<file path="config.mk">
export PLATFORM = ihp-sg13g2
export DESIGN_NAME = bg_tile_fetch
export DESIGN_NICKNAME = d
export VERILOG_FILES = /design/src/rtl/bg_tile_fetch.sv
export SDC_FILE = /design/constraint.sdc
export NUM_CORES = 1
export LEC_CHECK = 0
export BUFFER_PORTS_ARGS = -buffer_cell sg13g2_buf_4
export CAP_MARGIN = 20
export CELL_PAD_IN_SITES_DETAIL_PLACEMENT = 1
export CELL_PAD_IN_SITES_GLOBAL_PLACEMENT = 2
export CORE_ASPECT_RATIO = 1.5
export CORE_MARGIN = 35
export CORE_UTILIZATION = 25
export CTS_BUF_LIST = sg13g2_buf_8
export DETAILED_ROUTE_END_ITERATION = 8
export PLACE_DENSITY_LB_ADDON = 0.1
export SLEW_MARGIN = 40
export SYNTH_ARGS = -nofsm -noshare
export SYNTH_HDL_FRONTEND = slang
export SYNTH_SLANG_ARGS = --single-unit
</file>
<file path="constraint.sdc">
create_clock -name clk2 -period 2.4 [get_ports clk2]
set_input_delay 0.36 -clock clk2 [delete_from_list [all_inputs] [get_ports clk2]]
set_output_delay 0.36 -clock clk2 [all_outputs]
set_load 0.02 [all_outputs]
</file>
<file path="src/rtl/bg_tile_fetch.sv">
// Background / window tile fetch sequencer for the DMG PPU.
// Walks map -> low bitplane -> high bitplane reads for each 8-pixel tile
// during mode 3, then offers the bitplanes to the BG pixel FIFO.
// A window match restarts fetching from the window map at column 0 and
// the window line counter advances at the end of every line that used it.
module bg_tile_fetch (
    input  logic        clk2,
    input  logic        reset_video2,
    input  logic        line_start,
    input  logic        line_end,
    input  logic        frame_start,
    input  logic        win_trigger,
    input  logic        ff40_d3,
    input  logic        ff40_d4,
    input  logic        ff40_d6,
    input  logic [7:0]  scx,
    input  logic [7:0]  scy,
    input  logic [7:0]  ly,
    input  logic [7:0]  md,
    output logic [12:0] vram_addr,
    output logic        vram_rd,
    input  logic        fifo_ready,
    output logic        tile_valid,
    output logic [7:0]  tile_lo,
    output logic [7:0]  tile_hi,
    output logic        win_mode
);

    // Sequencer states; *_A issue a read, *_B wait for md.
    localparam logic [2:0] S_IDLE  = 3'd0;
    localparam logic [2:0] S_MAP_A = 3'd1;
    localparam logic [2:0] S_MAP_B = 3'd2;
    localparam logic [2:0] S_LO_A  = 3'd3;
    localparam logic [2:0] S_LO_B  = 3'd4;
    localparam logic [2:0] S_HI_A  = 3'd5;
    localparam logic [2:0] S_HI_B  = 3'd6;
    localparam logic [2:0] S_PUSH  = 3'd7;

    logic [2:0]  state_q,     state_d;
    logic [4:0]  tile_x_q,    tile_x_d;
    logic        win_mode_q,  win_mode_d;
    logic [7:0]  win_line_q,  win_line_d;
    logic [7:0]  tile_idx_q,  tile_idx_d;
    logic [7:0]  tile_lo_q,   tile_lo_d;
    logic [7:0]  tile_hi_q,   tile_hi_d;
    logic [12:0] vram_addr_q, vram_addr_d;
    logic        vram_rd_q,   vram_rd_d;

    logic        win_hit;
    logic        accept;
    logic [7:0]  bg_line;
    logic [4:0]  bg_col;
    logic [2:0]  row;
    logic [12:0] map_addr;
    logic [11:0] data_base;

    // A window match only counts once per line and only while fetching.
    assign win_hit    = win_trigger & ~win_mode_q & (state_q != S_IDLE);
    // A restart in the PUSH cycle withdraws the tile so it is never accepted.
    assign tile_valid = (state_q == S_PUSH) & ~win_hit;
    assign accept     = tile_valid & fifo_ready;

    assign vram_addr  = vram_addr_q;
    assign vram_rd    = vram_rd_q;
    assign tile_lo    = tile_lo_q;
    assign tile_hi    = tile_hi_q;
    assign win_mode   = win_mode_q;

    // Next-state, column, window and captured-byte logic.
    always_comb begin
        state_d    = state_q;
        tile_x_d   = tile_x_q;
        win_mode_d = win_mode_q;
        win_line_d = win_line_q;
        tile_idx_d = tile_idx_q;
        tile_lo_d  = tile_lo_q;
        tile_hi_d  = tile_hi_q;

        // md belongs to the read issued in the preceding *_A cycle.
        case (state_q)
            S_MAP_B: tile_idx_d = md;
            S_LO_B:  tile_lo_d  = md;
            S_HI_B:  tile_hi_d  = md;
            default: ;
        endcase

        if (line_end) begin
            state_d    = S_IDLE;
            win_mode_d = 1'b0;
            if (win_mode_q)
                win_line_d = win_line_q + 8'd1;
        end else if (win_hit) begin
            state_d    = S_MAP_A;
            win_mode_d = 1'b1;
            tile_x_d   = 5'd0;
        end else begin
            case (state_q)
                S_IDLE: begin
                    if (line_start) begin
                        state_d    = S_MAP_A;
                        tile_x_d   = 5'd0;
                        win_mode_d = 1'b0;
                    end
                end
                S_MAP_A: state_d = S_MAP_B;
                S_MAP_B: state_d = S_LO_A;
                S_LO_A:  state_d = S_LO_B;
                S_LO_B:  state_d = S_HI_A;
                S_HI_A:  state_d = S_HI_B;
                S_HI_B:  state_d = S_PUSH;
                S_PUSH: begin
                    if (accept) begin
                        state_d  = S_MAP_A;
                        tile_x_d = tile_x_q + 5'd1;
                    end
                end
                default: state_d = S_IDLE;
            endcase
        end

        // Frame start wins over a same-cycle end-of-line increment.
        if (frame_start)
            win_line_d = 8'd0;
    end

    // Address for the state being entered, so it is on the bus from that
    // state's first cycle (including the cycle right after a window match).
    always_comb begin
        bg_line   = scy + ly;
        bg_col    = scx[7:3] + tile_x_d;
        row       = win_mode_d ? win_line_q[2:0] : bg_line[2:0];
        map_addr  = win_mode_d ? {2'b11, ff40_d6, win_line_q[7:3], tile_x_d}
                               : {2'b11, ff40_d3, bg_line[7:3], bg_col};
        // Signed mode places indices 0x00-0x7F at 0x1000 and 0x80-0xFF at 0x0800.
        data_base = {~(ff40_d4 | tile_idx_d[7]), tile_idx_d, row};

        vram_addr_d = vram_addr_q;
        vram_rd_d   = 1'b0;
        case (state_d)
            S_MAP_A: begin
                vram_addr_d = map_addr;
                vram_rd_d   = 1'b1;
            end
            S_LO_A: begin
                vram_addr_d = {data_base, 1'b0};
                vram_rd_d   = 1'b1;
            end
            S_HI_A: begin
                vram_addr_d = {data_base, 1'b1};
                vram_rd_d   = 1'b1;
            end
            default: ;
        endcase
    end

    // State registers with asynchronous clear.
    always_ff @(posedge clk2 or posedge reset_video2) begin
        if (reset_video2) begin
            state_q     <= S_IDLE;
            tile_x_q    <= 5'd0;
            win_mode_q  <= 1'b0;
            win_line_q  <= 8'd0;
            tile_idx_q  <= 8'd0;
            tile_lo_q   <= 8'd0;
            tile_hi_q   <= 8'd0;
            vram_addr_q <= 13'd0;
            vram_rd_q   <= 1'b0;
        end else begin
            state_q     <= state_d;
            tile_x_q    <= tile_x_d;
            win_mode_q  <= win_mode_d;
            win_line_q  <= win_line_d;
            tile_idx_q  <= tile_idx_d;
            tile_lo_q   <= tile_lo_d;
            tile_hi_q   <= tile_hi_d;
            vram_addr_q <= vram_addr_d;
            vram_rd_q   <= vram_rd_d;
        end
    end

endmodule

</file>
Word level (Yosys, flattened, before mapping):

Cells that the tools add are included.

* shift-type cells: 0
* multipliers: 0
* multiplexer cells: 22
* divide/modulo/power cells: 0
* reductions and logical operators: 7
* $lt $le $gt $ge: 0
* equal/unequal tests: 10
* $add $sub $neg: 4
* bitwise operators: 8

Operators with widths (count)
* $pmux 13 s3: 1
* $mux 8: 4
* $pmux 3 s8: 1
* $mux 5: 4
* $eq 3x3->1 const B: 5
* $mux 3: 5
* $mux 11: 1
* $pmux 5 s2: 1
* $eq 3x2->1 const B: 3
* $add 8x1->8 const B: 1
* $add 8x8->8: 1
* $eq 3x1->1 const B: 2
* $reduce_bool 3->1: 2
* $add 5x1->5 const B: 1
* $add 5x5->5: 1
* $mux 1: 5
* $and 1x1->1: 4
* $reduce_bool 2->1: 2
* $logic_not 3->1: 1
* $not 1->1: 3
* $reduce_or 3->1: 1
* $reduce_and 2->1: 1
* $or 1x1->1: 1

* logic and storage cells: 60
* bits in read-only memories: 0
* bits in writable memories: 0
* input port bits: 42
* latch bits: 0
* memories: 0
* bits in registers: 55

Longest topological paths before layout:

Gate-level depths: netlist (run 1).

* depth after elaboration: 13
* mapped depth: 11
* gate-level depth less buffers: 10

Worst setup path before layout (run 1):

OpenSTA, ideal clock, no wires.

* path kind: input-to-reg
* from: input port win_trigger
* to: register vram_addr_q[4], in the netlist vram_addr[4]
* path buffers: 0
* setup slack: 0.656 ns
* stages: 9
* required time: 2.274 ns
* arrival time: 1.618 ns
* cell sequence: nor2b_2 a221oi_1 and4_1 or3_2 a21o_2 a221oi_1 nand3_1 and3_1 nor3_2

* word-level cells in the longest chain between the ends: 12

RTL lines
* start, declared: line 12 `input logic win_trigger,`
* $and 1x1->1 (*) (2 in series): line 58 `assign win_hit = win_trigger & ~win_mode_q & (state_q != S_IDLE);`
* $not 1->1: line 60 `assign tile_valid = (state_q == S_PUSH) & ~win_hit;`
* $and 1x1->1: line 60
* $and 1x1->1: line 61 `assign accept = tile_valid & fifo_ready;`
* $mux 5: line 112 `if (accept) begin`
* $pmux 5 s2: line 97 `case (state_q)`
* $mux 5: line 92 `end else if (win_hit) begin`
* $mux 5: line 87 `if (line_end) begin`
* $add 5x5->5: line 130 `bg_col = scx[7:3] + tile_x_d;`
* $mux 11: line 132 `map_addr = win_mode_d ? {2'b11, ff40_d6, win_line_q[7:3], tile_x_d}`
* $pmux 13 s3: line 139 `case (state_d)`
* end signal, assigned: line 176 `vram_addr_q <= vram_addr_d;`
* end, declared: line 46 `logic [12:0] vram_addr_q, vram_addr_d;`

Mark *: on every way between the ends. The rest lies on a longest branch, timed or not.
A chain may end at the register's enable or synchronous reset.

Worst setup path after layout (run 1):

* from: register state_q[0]
* to: register vram_addr_q[4], in the netlist vram_addr[4]

* word-level cells in the longest chain between the ends: 12

RTL lines
* start, declared: line 39 `logic [2:0] state_q, state_d;`
* start signal, assigned: line 169 `state_q <= state_d;`
* $reduce_bool 3->1: line 58
* $and 1x1->1: line 58
* $not 1->1: line 60
* $and 1x1->1: line 60
* $and 1x1->1: line 61
* $mux 5: line 112
* $pmux 5 s2: line 97
* $mux 5: line 92
* $mux 5: line 87
* $add 5x5->5: line 130
* $mux 11: line 132
* $pmux 13 s3: line 139

Several ways; a longest one is shown, not always the timed one.

==> impl_metrics.tcl, run 1 <==
set metrics [dict create \
    status "finished, final reports clean" \
    overflow 0 \
    path_max_fanout 7 \
    slowest_delay_ns 0.40 \
    nFillCells 1597 \
    ios 74 \
    drv_fanout 0 \
    viasPerCell 6.06 \
    firstDrtPassIters 4 \
    clkLatencyLatePin_ns 0.18 \
    syn_nets 372 \
    drive_gt1_frac 0.215 \
    port_buffers 70 \
    post_cts_resized 0 \
    grt_usage 0.0401 \
    start_kind "flip-flop" \
    detail-route-antenna-nets 0 \
    placed_cells 413 \
    finalCritPeriodShare 0.834 \
    critPathTopFamily "simple AND/OR/NAND/NOR gates" \
    layout_min_cycle_time_ns 2.00 \
    hpwl_mm 12.0 \
    drc 0 \
    synth_xor_area_frac 0.0766 \
    dieArea_um2 49200 \
    wire_per_inst_um 34.0 \
    hold_violations 0 \
    peakVddDrop_uv 4300 \
    min_path_type "reg -> reg" \
    crit_chain "buf_1 -> nor2_1 -> a221oi_1 -> and4_1 -> or3_2 -> a21o_2 -> nand3_1 -> a21o_1 -> and3_1 -> nor3_2" \
    synth_compound_area_frac 0.124 \
    grt_pass1_wl_mm 21.4 \
    crit_type "reg -> reg" \
    relSlewSlack 0.818 \
    grt_setup_unrepaired "false" \
    fin_nets 466 \
    initial_core_util 0.255 \
    crit_slowest_cell "a221oi_1" \
    final_cell_mix "70 x buf_4, 55 x dfrbpq_1, 31 x mux2_1, 30 x nor2_1, 23 x a21oi_1" \
    cp-end-kind "flip-flop" \
    synthMuxAreaShare 0.106 \
    yosysUniqueCellTypes 37 \
    tap_cells 0 \
    core_um2 22300 \
    finalWeightedCongestion 0.517 \
    finalClockSkew_ns 0.00493 \
    synthesis.instances 330 \
    postCtsHoldBufs 0 \
    layout_commonest_cell "buf_4" \
    cts_tree "done" \
    power_leakage_nw 962 \
    die_y_um 255 \
    highest_layer "Metal4" \
    wl_metal2_mm 7.89 \
    rows 48 \
    first_global_vias 2886 \
    max-cap-violations 0 \
    antennaDiodeCount 0 \
    synth_comb_area_leader "simple AND/OR/NAND/NOR gates" \
    synth_seq_cells 55 \
    grt_max_degree 9 \
    routed_wl_mm 14.4 \
    critPathBufInv 1 \
    synth_ff_type "dfrbpq_1" \
    yosysSeqAreaShare 0.474 \
    syn_area_um2 5680 \
    final_cells 423 \
    root_buffer "buf_8" \
    p_per_area_nw_per_um2 415 \
    wl_metal3_mm 6.48 \
    cp.arrival_ns 2.06 \
    fin_setup_tns_ns 0 \
    syn_to_final_growth_pct 23.0 \
    required_ns 2.45 \
    clkTransAtPathRegs_ns 0.03 \
    synthSimpleGateAreaFrac 0.178 \
    clock_path_buffers 2 \
    cts.sinks 55 \
    htree_levels 3 \
    postCtsSetupBuffers 0 \
    setup_violations 0 \
    die_x_um 193 \
    ys.warnings.count 1 \
    max_freq_mhz 499 \
    syn_area_per_cell_um2 17.2 \
    antenna_found_initial 0 \
    final_max_slew_viol_count 0 \
    wl_metal4_um 13 \
    via_count 2563 \
    drt_iter0_drc 99 \
    tightest_slew_ns 0.456 \
    cts_buffers 9 \
]
==> cells in the mapped netlist (2+ instances only) <==
cell       n  area share
a21o_1     7       0.016
a21oi_1   23       0.037
a221oi_1   7       0.018
a22oi_1    7       0.013
and2_1     3      0.0048
and3_1     5       0.011
and4_1     2      0.0051
buf_1      9       0.011
dfrbpq_1  55        0.47
inv_1     21       0.020
mux2_1    31       0.099
nand2_1   17       0.022
nand2b_1   6      0.0096
nand3_1   10       0.016
nand4_1    5      0.0096
nor2_1    30       0.038
nor2b_1    5      0.0080
nor3_1     8       0.013
nor3_2     2      0.0057
nor4_1     2      0.0038
o21ai_1   22       0.035
or2_1      7       0.011
or3_1      2      0.0045
or4_1      3      0.0077
xnor2_1   22       0.056
xor2_1     8       0.020
==> registers in the layout, indices dropped and copies added (netlist names) <==
| signal | flops |
|---|---|
| win_mode | 1 |
| tile_idx_q | 8 |
| vram_addr | 13 |
| vram_rd | 1 |
| state_q | 3 |
| tile_lo | 8 |
| tile_x_q | 5 |
| win_line_q | 8 |
| tile_hi | 8 |
==> through the flow <==
step,power [mW],utilization,instance area [um^2],worst slack (ns),hold WS (ns)
2_1_floorplan,2.04,-,5680,0.656,0.292
3_3_place_gp,2.44,0.304,6770,0.274,0.279
3_5_place_dp,2.44,0.304,6770,0.259,0.285
4_1_cts,2.96,0.314,6990,0.372,0.296
5_1_grt,3.06,0.314,6990,0.227,0.317
6_report,2.90,0.314,6990,0.397,0.291
==> worst paths after layout <==
kind | startpoint | end | slack, ns | cells after the start
setup / recovery | state_q[0] | vram_addr[4] | 0.40 | 10
hold / removal | vram_addr[10] | vram_addr[10] | 0.29 | 2
setup reg to reg | state_q[0] | vram_addr[4] | 0.40 | 10
hold reg to reg | vram_addr[10] | vram_addr[10] | 0.29 | 2
max in group asynchronous | reset_video2 | win_line_q[1] | 1.33 | 5
min in group asynchronous | reset_video2 | tile_lo[1] | 0.49 | 2
==> where the power goes <==
part,internal (mW),switching (mW)
Combinational,0.379,0.370
Sequential,1.57,0.0742
Clock,0.277,0.226
Total,2.23,0.670
==> tightest hold or removal path: stages, from the launching register on <==
cell and delay (ns):
dfrbpq_1 0.18, nand2_1 0.04, o21ai_1 0.04
==> layer usage <==
| layer | vias to the layer above | GRT usage |
|---|---|---|
| Metal1 | 1387 | - |
| Metal3 | 4 | 0.0643 |
| Metal5 | - | 0 |
| Metal2 | 1172 | 0.0991 |
| Metal4 | 0 | 0 |
==> cells by family after synthesis <==
logic type | after synthesis
AO/OA/AOI/OAI | 68
multiplexers | 32
flip-flops | 55
XOR/XNOR | 30
buffers and inverters | 34
AND/OR/NAND/NOR | 111
==> cell type report <==
class	count	area [um^2]	share of cell area
multi-input combinational	241	2750	0.394
timing repair buffer	95	1200	0.172
sequential	55	2690	0.385
clock buffer	9	212	0.0304
clock inverter	1	5.44	0.000779
inverter	22	122	0.0174
(Power assumes the default switching activity.)
==> run 2: changes to the inputs <==
--- a/config.mk
+++ b/config.mk
@@ -5,6 +5,7 @@
 export SDC_FILE = /design/constraint.sdc
 export NUM_CORES = 1
 export LEC_CHECK = 0
+export ABC_AREA = 1
 export BUFFER_PORTS_ARGS = -buffer_cell sg13g2_buf_4
 export CAP_MARGIN = 20
 export CELL_PAD_IN_SITES_DETAIL_PLACEMENT = 1
==> constraint.sdc (replaced) <==
create_clock -name clk2 -period 2.01 [get_ports clk2]
set_input_delay 0.3015 -clock clk2 [delete_from_list [all_inputs] [get_ports clk2]]
set_output_delay 0.3015 -clock clk2 [all_outputs]
set_load 0.02 [all_outputs]
==> run 2 against run 1 <==
Net effect: critical path depth up 8; sequential power up 22%; combinational power up 36%; register-to-register slack worse by 0.20 ns; count of clock-buffer cells in the layout unchanged; synthesized cell count up 11%; clock skew about the same; setup slack worse by 0.20 ns; first-iteration DRC count down 21%; largest cell class is now registers.
==> impl_metrics.tcl, run 2 <==
set metrics [dict create \
    status "finished, final reports clean" \
    fin_nets 515 \
    setup_violations 0 \
    slowest_delay_ns 0.22 \
    netlist_top_cells_count "72 x nand2_1, 55 x dfrbpq_1, 52 x inv_1" \
    critPathLaunch "state_q[2]" \
    p_switching_uw 931 \
    grt_pass1_wl_mm 19.9 \
    cp.arrival_ns 1.88 \
    r2r_end "vram_addr[4]" \
    path_max_fanout 5 \
    overflow 0 \
    clock_path_buffers 2 \
    hpwl_mm 11.2 \
    pre_cts_ws_ns 0.0941 \
    clkTransAtPathRegs_ns 0.03 \
    intPower_mw 2.71 \
    htree_levels 3 \
    max-cap-violations 0 \
    crit_slowest_cell "dfrbpq_1" \
    initial_core_util 0.256 \
    finalWeightedCongestion 0.529 \
    synth_seq_cells 55 \
    power_frac_clock 0.165 \
    core_um2 20600 \
    p_seq_frac 0.554 \
    detail-route-antenna-nets 0 \
    crit_chain "inv_4 -> nand2_2 -> nand3_1 -> buf_1 -> nand4_1 -> nand2_1 -> nand2_1 -> nand2_1 -> nor2_1 -> a21oi_2 -> o21ai_1 -> nand2_2 -> nand3_1 -> nand2_2 -> o21ai_1 -> nand2_1 -> nand2_1 -> nand2_1" \
    r2r_start "state_q[2]" \
    synth_compound_area_frac 0.145 \
    cp-end-kind "flip-flop" \
    peakVddDrop_uv 12000 \
    relSlewSlack 0.894 \
    fin_setup_tns_ns 0 \
    synth_ff_type "dfrbpq_1" \
    critPathTopFamily "simple AND/OR/NAND/NOR gates" \
    postCtsHoldBufs 0 \
    critPathBufInv 2 \
    clkLatencyLatePin_ns 0.18 \
    setup_slack_ns 0.197 \
    synth_xor_area_frac 0.0385 \
    first_global_vias 2793 \
    tap_cells 0 \
    root_buffer "buf_8" \
    routed_wl_mm 13.3 \
    yosys.area.top_type "dfrbpq_1" \
    viasPerCell 5.58 \
    cts_buffers 9 \
    nFillCells 1537 \
    power_mw 3.64 \
    drv_fanout 0 \
    cp-endpoint "vram_addr[4]" \
    cts_tree "done" \
    ios 74 \
    grt_setup_unrepaired "false" \
    drive_gt1_frac 0.222 \
    die_y_um 248 \
    synthMuxAreaShare 0 \
    finalCritPeriodShare 0.902 \
    regToRegSetupSlack_ns 0.20 \
    die_x_um 189 \
    synthesis.instances 365 \
    syn_to_final_growth_pct 28.0 \
    port_buffers 70 \
    critPathMostFrequentCell "nand2_1" \
    finalClockSkew_ns 0.00471 \
    antenna_found_initial 0 \
    syn_area_per_cell_um2 14.5 \
    largest_register_ffs 13 \
    antennaDiodeCount 0 \
    drt_iter0_drc 78 \
    synthDominantCellAreaShare 0.510 \
    syn_nets 407 \
    hold_violations 0 \
    max_freq_mhz 551 \
    switching_share 0.256 \
    yosysMostFrequentCell "nand2_1" \
    power_leakage_nw 861 \
    tightest_slew_ns 0.265 \
    p_per_area_nw_per_um2 538 \
    final_cell_mix "72 x nand2_1, 71 x buf_4, 53 x inv_1, 53 x dfrbpq_1, 39 x a21oi_1" \
    layout_min_cycle_time_ns 1.81 \
    synth_comb_area_leader "simple AND/OR/NAND/NOR gates" \
    synthSimpleGateAreaFrac 0.238 \
    via_count 2633 \
    dieArea_um2 46800 \
    cts.sinks 55 \
    yosysSeqAreaShare 0.510 \
    rows 46 \
    required_ns 2.08 \
    final_max_slew_viol_count 0 \
    layout_commonest_cell "nand2_1" \
    min_path_type "in -> reg" \
    yosysUniqueCellTypes 27 \
    wire_per_inst_um 28.1 \
    grt_max_degree 9 \
    ys.warnings.count 1 \
    syn_area_um2 5280 \
    rr_worst_depth 18 \
    firstDrtPassIters 4 \
    path_depth 18 \
    crit_type "reg -> reg" \
    grt_usage 0.0385 \
    p_comb_frac 0.281 \
    start_kind "flip-flop" \
    synthTopCellsByArea "dfrbpq_1 51%, nand2_1 9.9%, a21oi_1 7.0%" \
    drc 0 \
]
[run 2: worst register-to-register path: stages (launching register included)]
cell and delay (ns):
dfrbpq_1 0.22, inv_4 0.06, nand2_2 0.05, nand3_1 0.15
buf_1 0.11, nand4_1 0.05, nand2_1 0.07, nand2_1 0.04
nand2_1 0.09, nor2_1 0.14, a21oi_2 0.11, o21ai_1 0.15
nand2_2 0.08, nand3_1 0.06, nand2_2 0.06, o21ai_1 0.09
nand2_1 0.07, nand2_1 0.04, nand2_1 0.05
[run 2: kinds of logic (layout without fill, tap and decap cells)]
kind of cell	count (synthesis)	after routing
AOI/OAI and AO/OA	80	80
xor gates and xnor gates	14	14
buffers and inverters	62	169
DFF	55	55
and+or+nand+nor	154	154
[run 2: cell type report]
type	instances	area, um^2	area share
Multi-Input combinational cell	248	2260	0.334
Inverter	54	305	0.0451
Clock inverter	1	5.44	0.000805
Sequential cell	55	2700	0.399
Timing Repair Buffer	105	1280	0.190
Clock buffer	9	212	0.0314
[run 2: worst min-delay path by stage]
| stage | from | endpoint | slack, ns | cells after the start |
|---|---|---|---|---|
| 2_1_floorplan | win_line_q[7] | win_line_q[7] | 0.26 | 1 |
| 3_3_place_gp | win_line_q[7] | win_line_q[7] | 0.28 | 1 |
| 3_5_place_dp | win_line_q[1] | win_line_q[1] | 0.28 | 2 |
| 4_1_cts | frame_start | win_line_q[6] | 0.27 | 2 |
| 5_1_grt | frame_start | win_line_q[4] | 0.27 | 2 |
| 6_report | frame_start | win_line_q[1] | 0.28 | 2 |
[run 2: per-stage QoR]
step                       util  cell area [um^2]  cells  hold slack (ns)
after detailed placement  0.314              6470    457            0.282
after CTS                 0.324              6680    467            0.270
after global placement    0.314              6470    457            0.278
after floorplan               -              5280    365            0.264
after global routing      0.328              6760    472            0.266
final                     0.328              6760    472            0.283
[run 2: routing by layer]
layer / track usage / wire length (um) / vias to the layer above
Metal1: - / - / 1437
Metal2: 0.0951 / 7220 / 1190
Metal3: 0.0622 / 6020 / 6
Metal4: 0 / 17 / 0
Metal5: 0 / 0 / -
[run 2: power groups by stage]
| stage | registers [mW] | logic (mW) | clock network (mW) |
|---|---|---|---|
| after detailed placement | 2.03 | 1.06 | 0 |
| after global routing | 2.05 | 1.16 | 0.665 |
| after floorplan | 2.14 | 0.383 | 0 |
| final | 2.02 | 1.02 | 0.601 |
| after global placement | 2.03 | 1.05 | 0 |
| after CTS | 2.02 | 1.06 | 0.626 |
[run 2: what timing repair did]
item                                    in CTS  in global routing
setup buffers                                0                  5
endpoints found under the hold margin        0                  0
resized for setup                            0                  9
endpoints found under the setup margin       0                 10
==> run 3: changes to the inputs <==
==> constraint.sdc (replaced) <==
create_clock -name clk2 -period 1.5 [get_ports clk2]
set_input_delay 0.225 -clock clk2 [delete_from_list [all_inputs] [get_ports clk2]]
set_output_delay 0.225 -clock clk2 [all_outputs]
set_load 0.02 [all_outputs]
==> run 3 against run 2 <==
Net effect: the run now ends with negative setup slack unresolved; sequential share of layout area is 4.3 points lower; die area unchanged; combinational power rose by 56%; via count rose by 8.0%; non-clock buffer count grew 82; critical path depth increased by 1; first-iteration DRC count increased by 28%; count of clock-buffer cells in the layout did not move; sequential power up 34%; core utilization grew 4.0 points; hold slack worse by 0.075 ns; maximum frequency increased by 2.2%; critical path type unchanged.
==> impl_metrics.tcl, run 3 (synthesis gave the netlist of run 2 again) <==
set metrics [dict create \
    grt_max_degree 9 \
    port_buffers 70 \
    dieArea_um2 46800 \
    hold_violations 0 \
    viasPerCell 5.13 \
    largest_register_ffs 13 \
    start_kind "flip-flop" \
    firstDrtPassIters 4 \
    drt_iter0_drc 100 \
    grtUsagemetal2 0.103 \
    fin_nets 597 \
    detail-route-antenna-nets 0 \
    wire_per_inst_um 25.5 \
    placed_cells 516 \
    root_buffer "buf_8" \
    finalCritPeriodShare 1.18 \
    wl_metal2_mm 8.02 \
    routed_wl_mm 14.1 \
    finalWeightedCongestion 0.530 \
    tap_cells 0 \
    antennaDiodeCount 0 \
    tightest_slew_ns 0.248 \
    metal3_usage 0.0636 \
    wl_metal4_um 68 \
    grt_setup_unrepaired "true" \
    final_cells 554 \
    layout_commonest_cell "buf_1" \
    clock_path_buffers 2 \
    fin_area_um2 7580 \
    first_global_vias 3096 \
    max_freq_mhz 564 \
    setup_slack_ns -0.274 \
    path_max_fanout 3 \
    power_frac_clock 0.158 \
    cts_buffers 9 \
    syn_to_final_growth_pct 43.6 \
    nFillCells 1525 \
    holdWs_ns 0.208 \
    fin_setup_tns_ns -1.39 \
    utilization 0.368 \
    power_leakage_nw 808 \
    final_cell_mix "101 x buf_1, 72 x buf_4, 63 x nand2_1, 52 x dfrbpq_1, 50 x inv_1" \
    die_x_um 189 \
    min_path_type "in -> reg" \
    cts_tree "done" \
    status "complete, but fails checks" \
    hpwl_mm 11.5 \
    p_seq_frac 0.530 \
    pre_cts_ws_ns -0.240 \
    use_metal4 0 \
    cts.sinks 55 \
    layout_min_cycle_time_ns 1.77 \
    p_comb_frac 0.312 \
    die_y_um 248 \
    drc 0 \
    intPower_mw 3.76 \
    initial_core_util 0.256 \
    clkLatencyLatePin_ns 0.18 \
    finalClockSkew_ns 0.00410 \
    relSlewSlack 0.901 \
    grt_pass1_wl_mm 21.3 \
    peakVddDrop_uv 7730 \
    violations "negative setup slack" \
    p_per_area_nw_per_um2 673 \
    drive_gt1_frac 0.271 \
    required_ns 1.57 \
    p_switching_mw 1.34 \
    grt-busiest-layer "Metal2" \
    clkTransAtPathRegs_ns 0.03 \
    overflow 0 \
    antenna_found_initial 0 \
    crit_type "reg -> reg" \
    drv_fanout 0 \
    wl_metal3_mm 6.02 \
    ios 74 \
    cp-end-kind "flip-flop" \
    core_um2 20600 \
    cp.arrival_ns 1.84 \
    via_count 2843 \
    max-cap-violations 0 \
    htree_levels 3 \
    setup_violations 13 \
    power_mw 5.10 \
    switching_share 0.262 \
    final_max_slew_viol_count 0 \
    rows 46 \
    grt_usage 0.0407 \
    place_area_um2 6930 \
]
run 3: changes by cell type in the layout (fill, tap and decap cells not counted), moves of 3 or more:
cell,previous run,this run
a21oi_1,39,29
nor2_2,4,10
nand2_1,72,63
buf_1,31,101
buf_2,3,10
a21oi_2,2,12
nand2_2,7,16
nor2_1,34,28
buf_8,9,13
inv_1,53,50
inv_2,0,3
run 3: worst max-delay path, stage by stage, from the launching register on:
cell      delay (ns)
dfrbpq_2        0.19
nor2_2          0.08
nand2_2         0.07
nand3_1         0.05
nand3_1         0.15
nor2_2          0.08
nand3_1         0.13
buf_1           0.11
nand2_2         0.04
buf_1           0.07
o21ai_1         0.07
nand2_1         0.07
o21ai_1         0.09
nand2_2         0.06
buf_1           0.08
a21oi_2         0.06
o21ai_1         0.10
nand2_1         0.06
nand2_1         0.04
nand2_1         0.04
run 3: cell type report:
class | instances | area [um^2] | share of cell area
flip-flops and latches | 55 | 2700 | 0.356
multi-input cells | 248 | 2390 | 0.316
repair buffers | 187 | 1960 | 0.259
inverters | 54 | 310 | 0.0409
clock buffers | 9 | 212 | 0.0280
clock inverters | 1 | 5.44 | 0.000718
run 3: metal layers:
layer | share of wire | vias to the layer above
Metal1 | - | 1598
Metal2 | 0.57 | 1233
Metal3 | 0.43 | 12
Metal4 | 0.0048 | 0
Metal5 | 0 | -
run 3: what timing repair did:
action                                  CTS  global route
gates resized for setup                  38            17
endpoints found under the setup margin   13            16
hold buffers                              0             0
setup buffers                            22            11
pin swaps                                17            15
run 3: path summary, 6_finish.rpt:
check | startpoint | end | slack, ns | cells past startpoint
max | state_q[0] | vram_addr[4] | -0.27 | 19
min | frame_start | win_line_q[6] | 0.21 | 2
max reg2reg | state_q[0] | vram_addr[4] | -0.27 | 19
min reg2reg | tile_hi[2] | tile_hi[2] | 0.29 | 2
max in group asynchronous | reset_video2 | vram_addr[11] | 0.69 | 4
min in group asynchronous | reset_video2 | tile_idx_q[1] | 0.46 | 2
run 3: power by group through the flow:
| stage | clock [mW] | combinational, mW | sequential (mW) |
|---|---|---|---|
| 4_1_cts | 0.833 | 1.63 | 2.71 |
| 6_report | 0.806 | 1.59 | 2.70 |
| 5_1_grt | 0.892 | 1.78 | 2.74 |
| 2_1_floorplan | 0 | 0.514 | 2.87 |
| 3_3_place_gp | 0 | 1.48 | 2.73 |
| 3_5_place_dp | 0 | 1.50 | 2.73 |
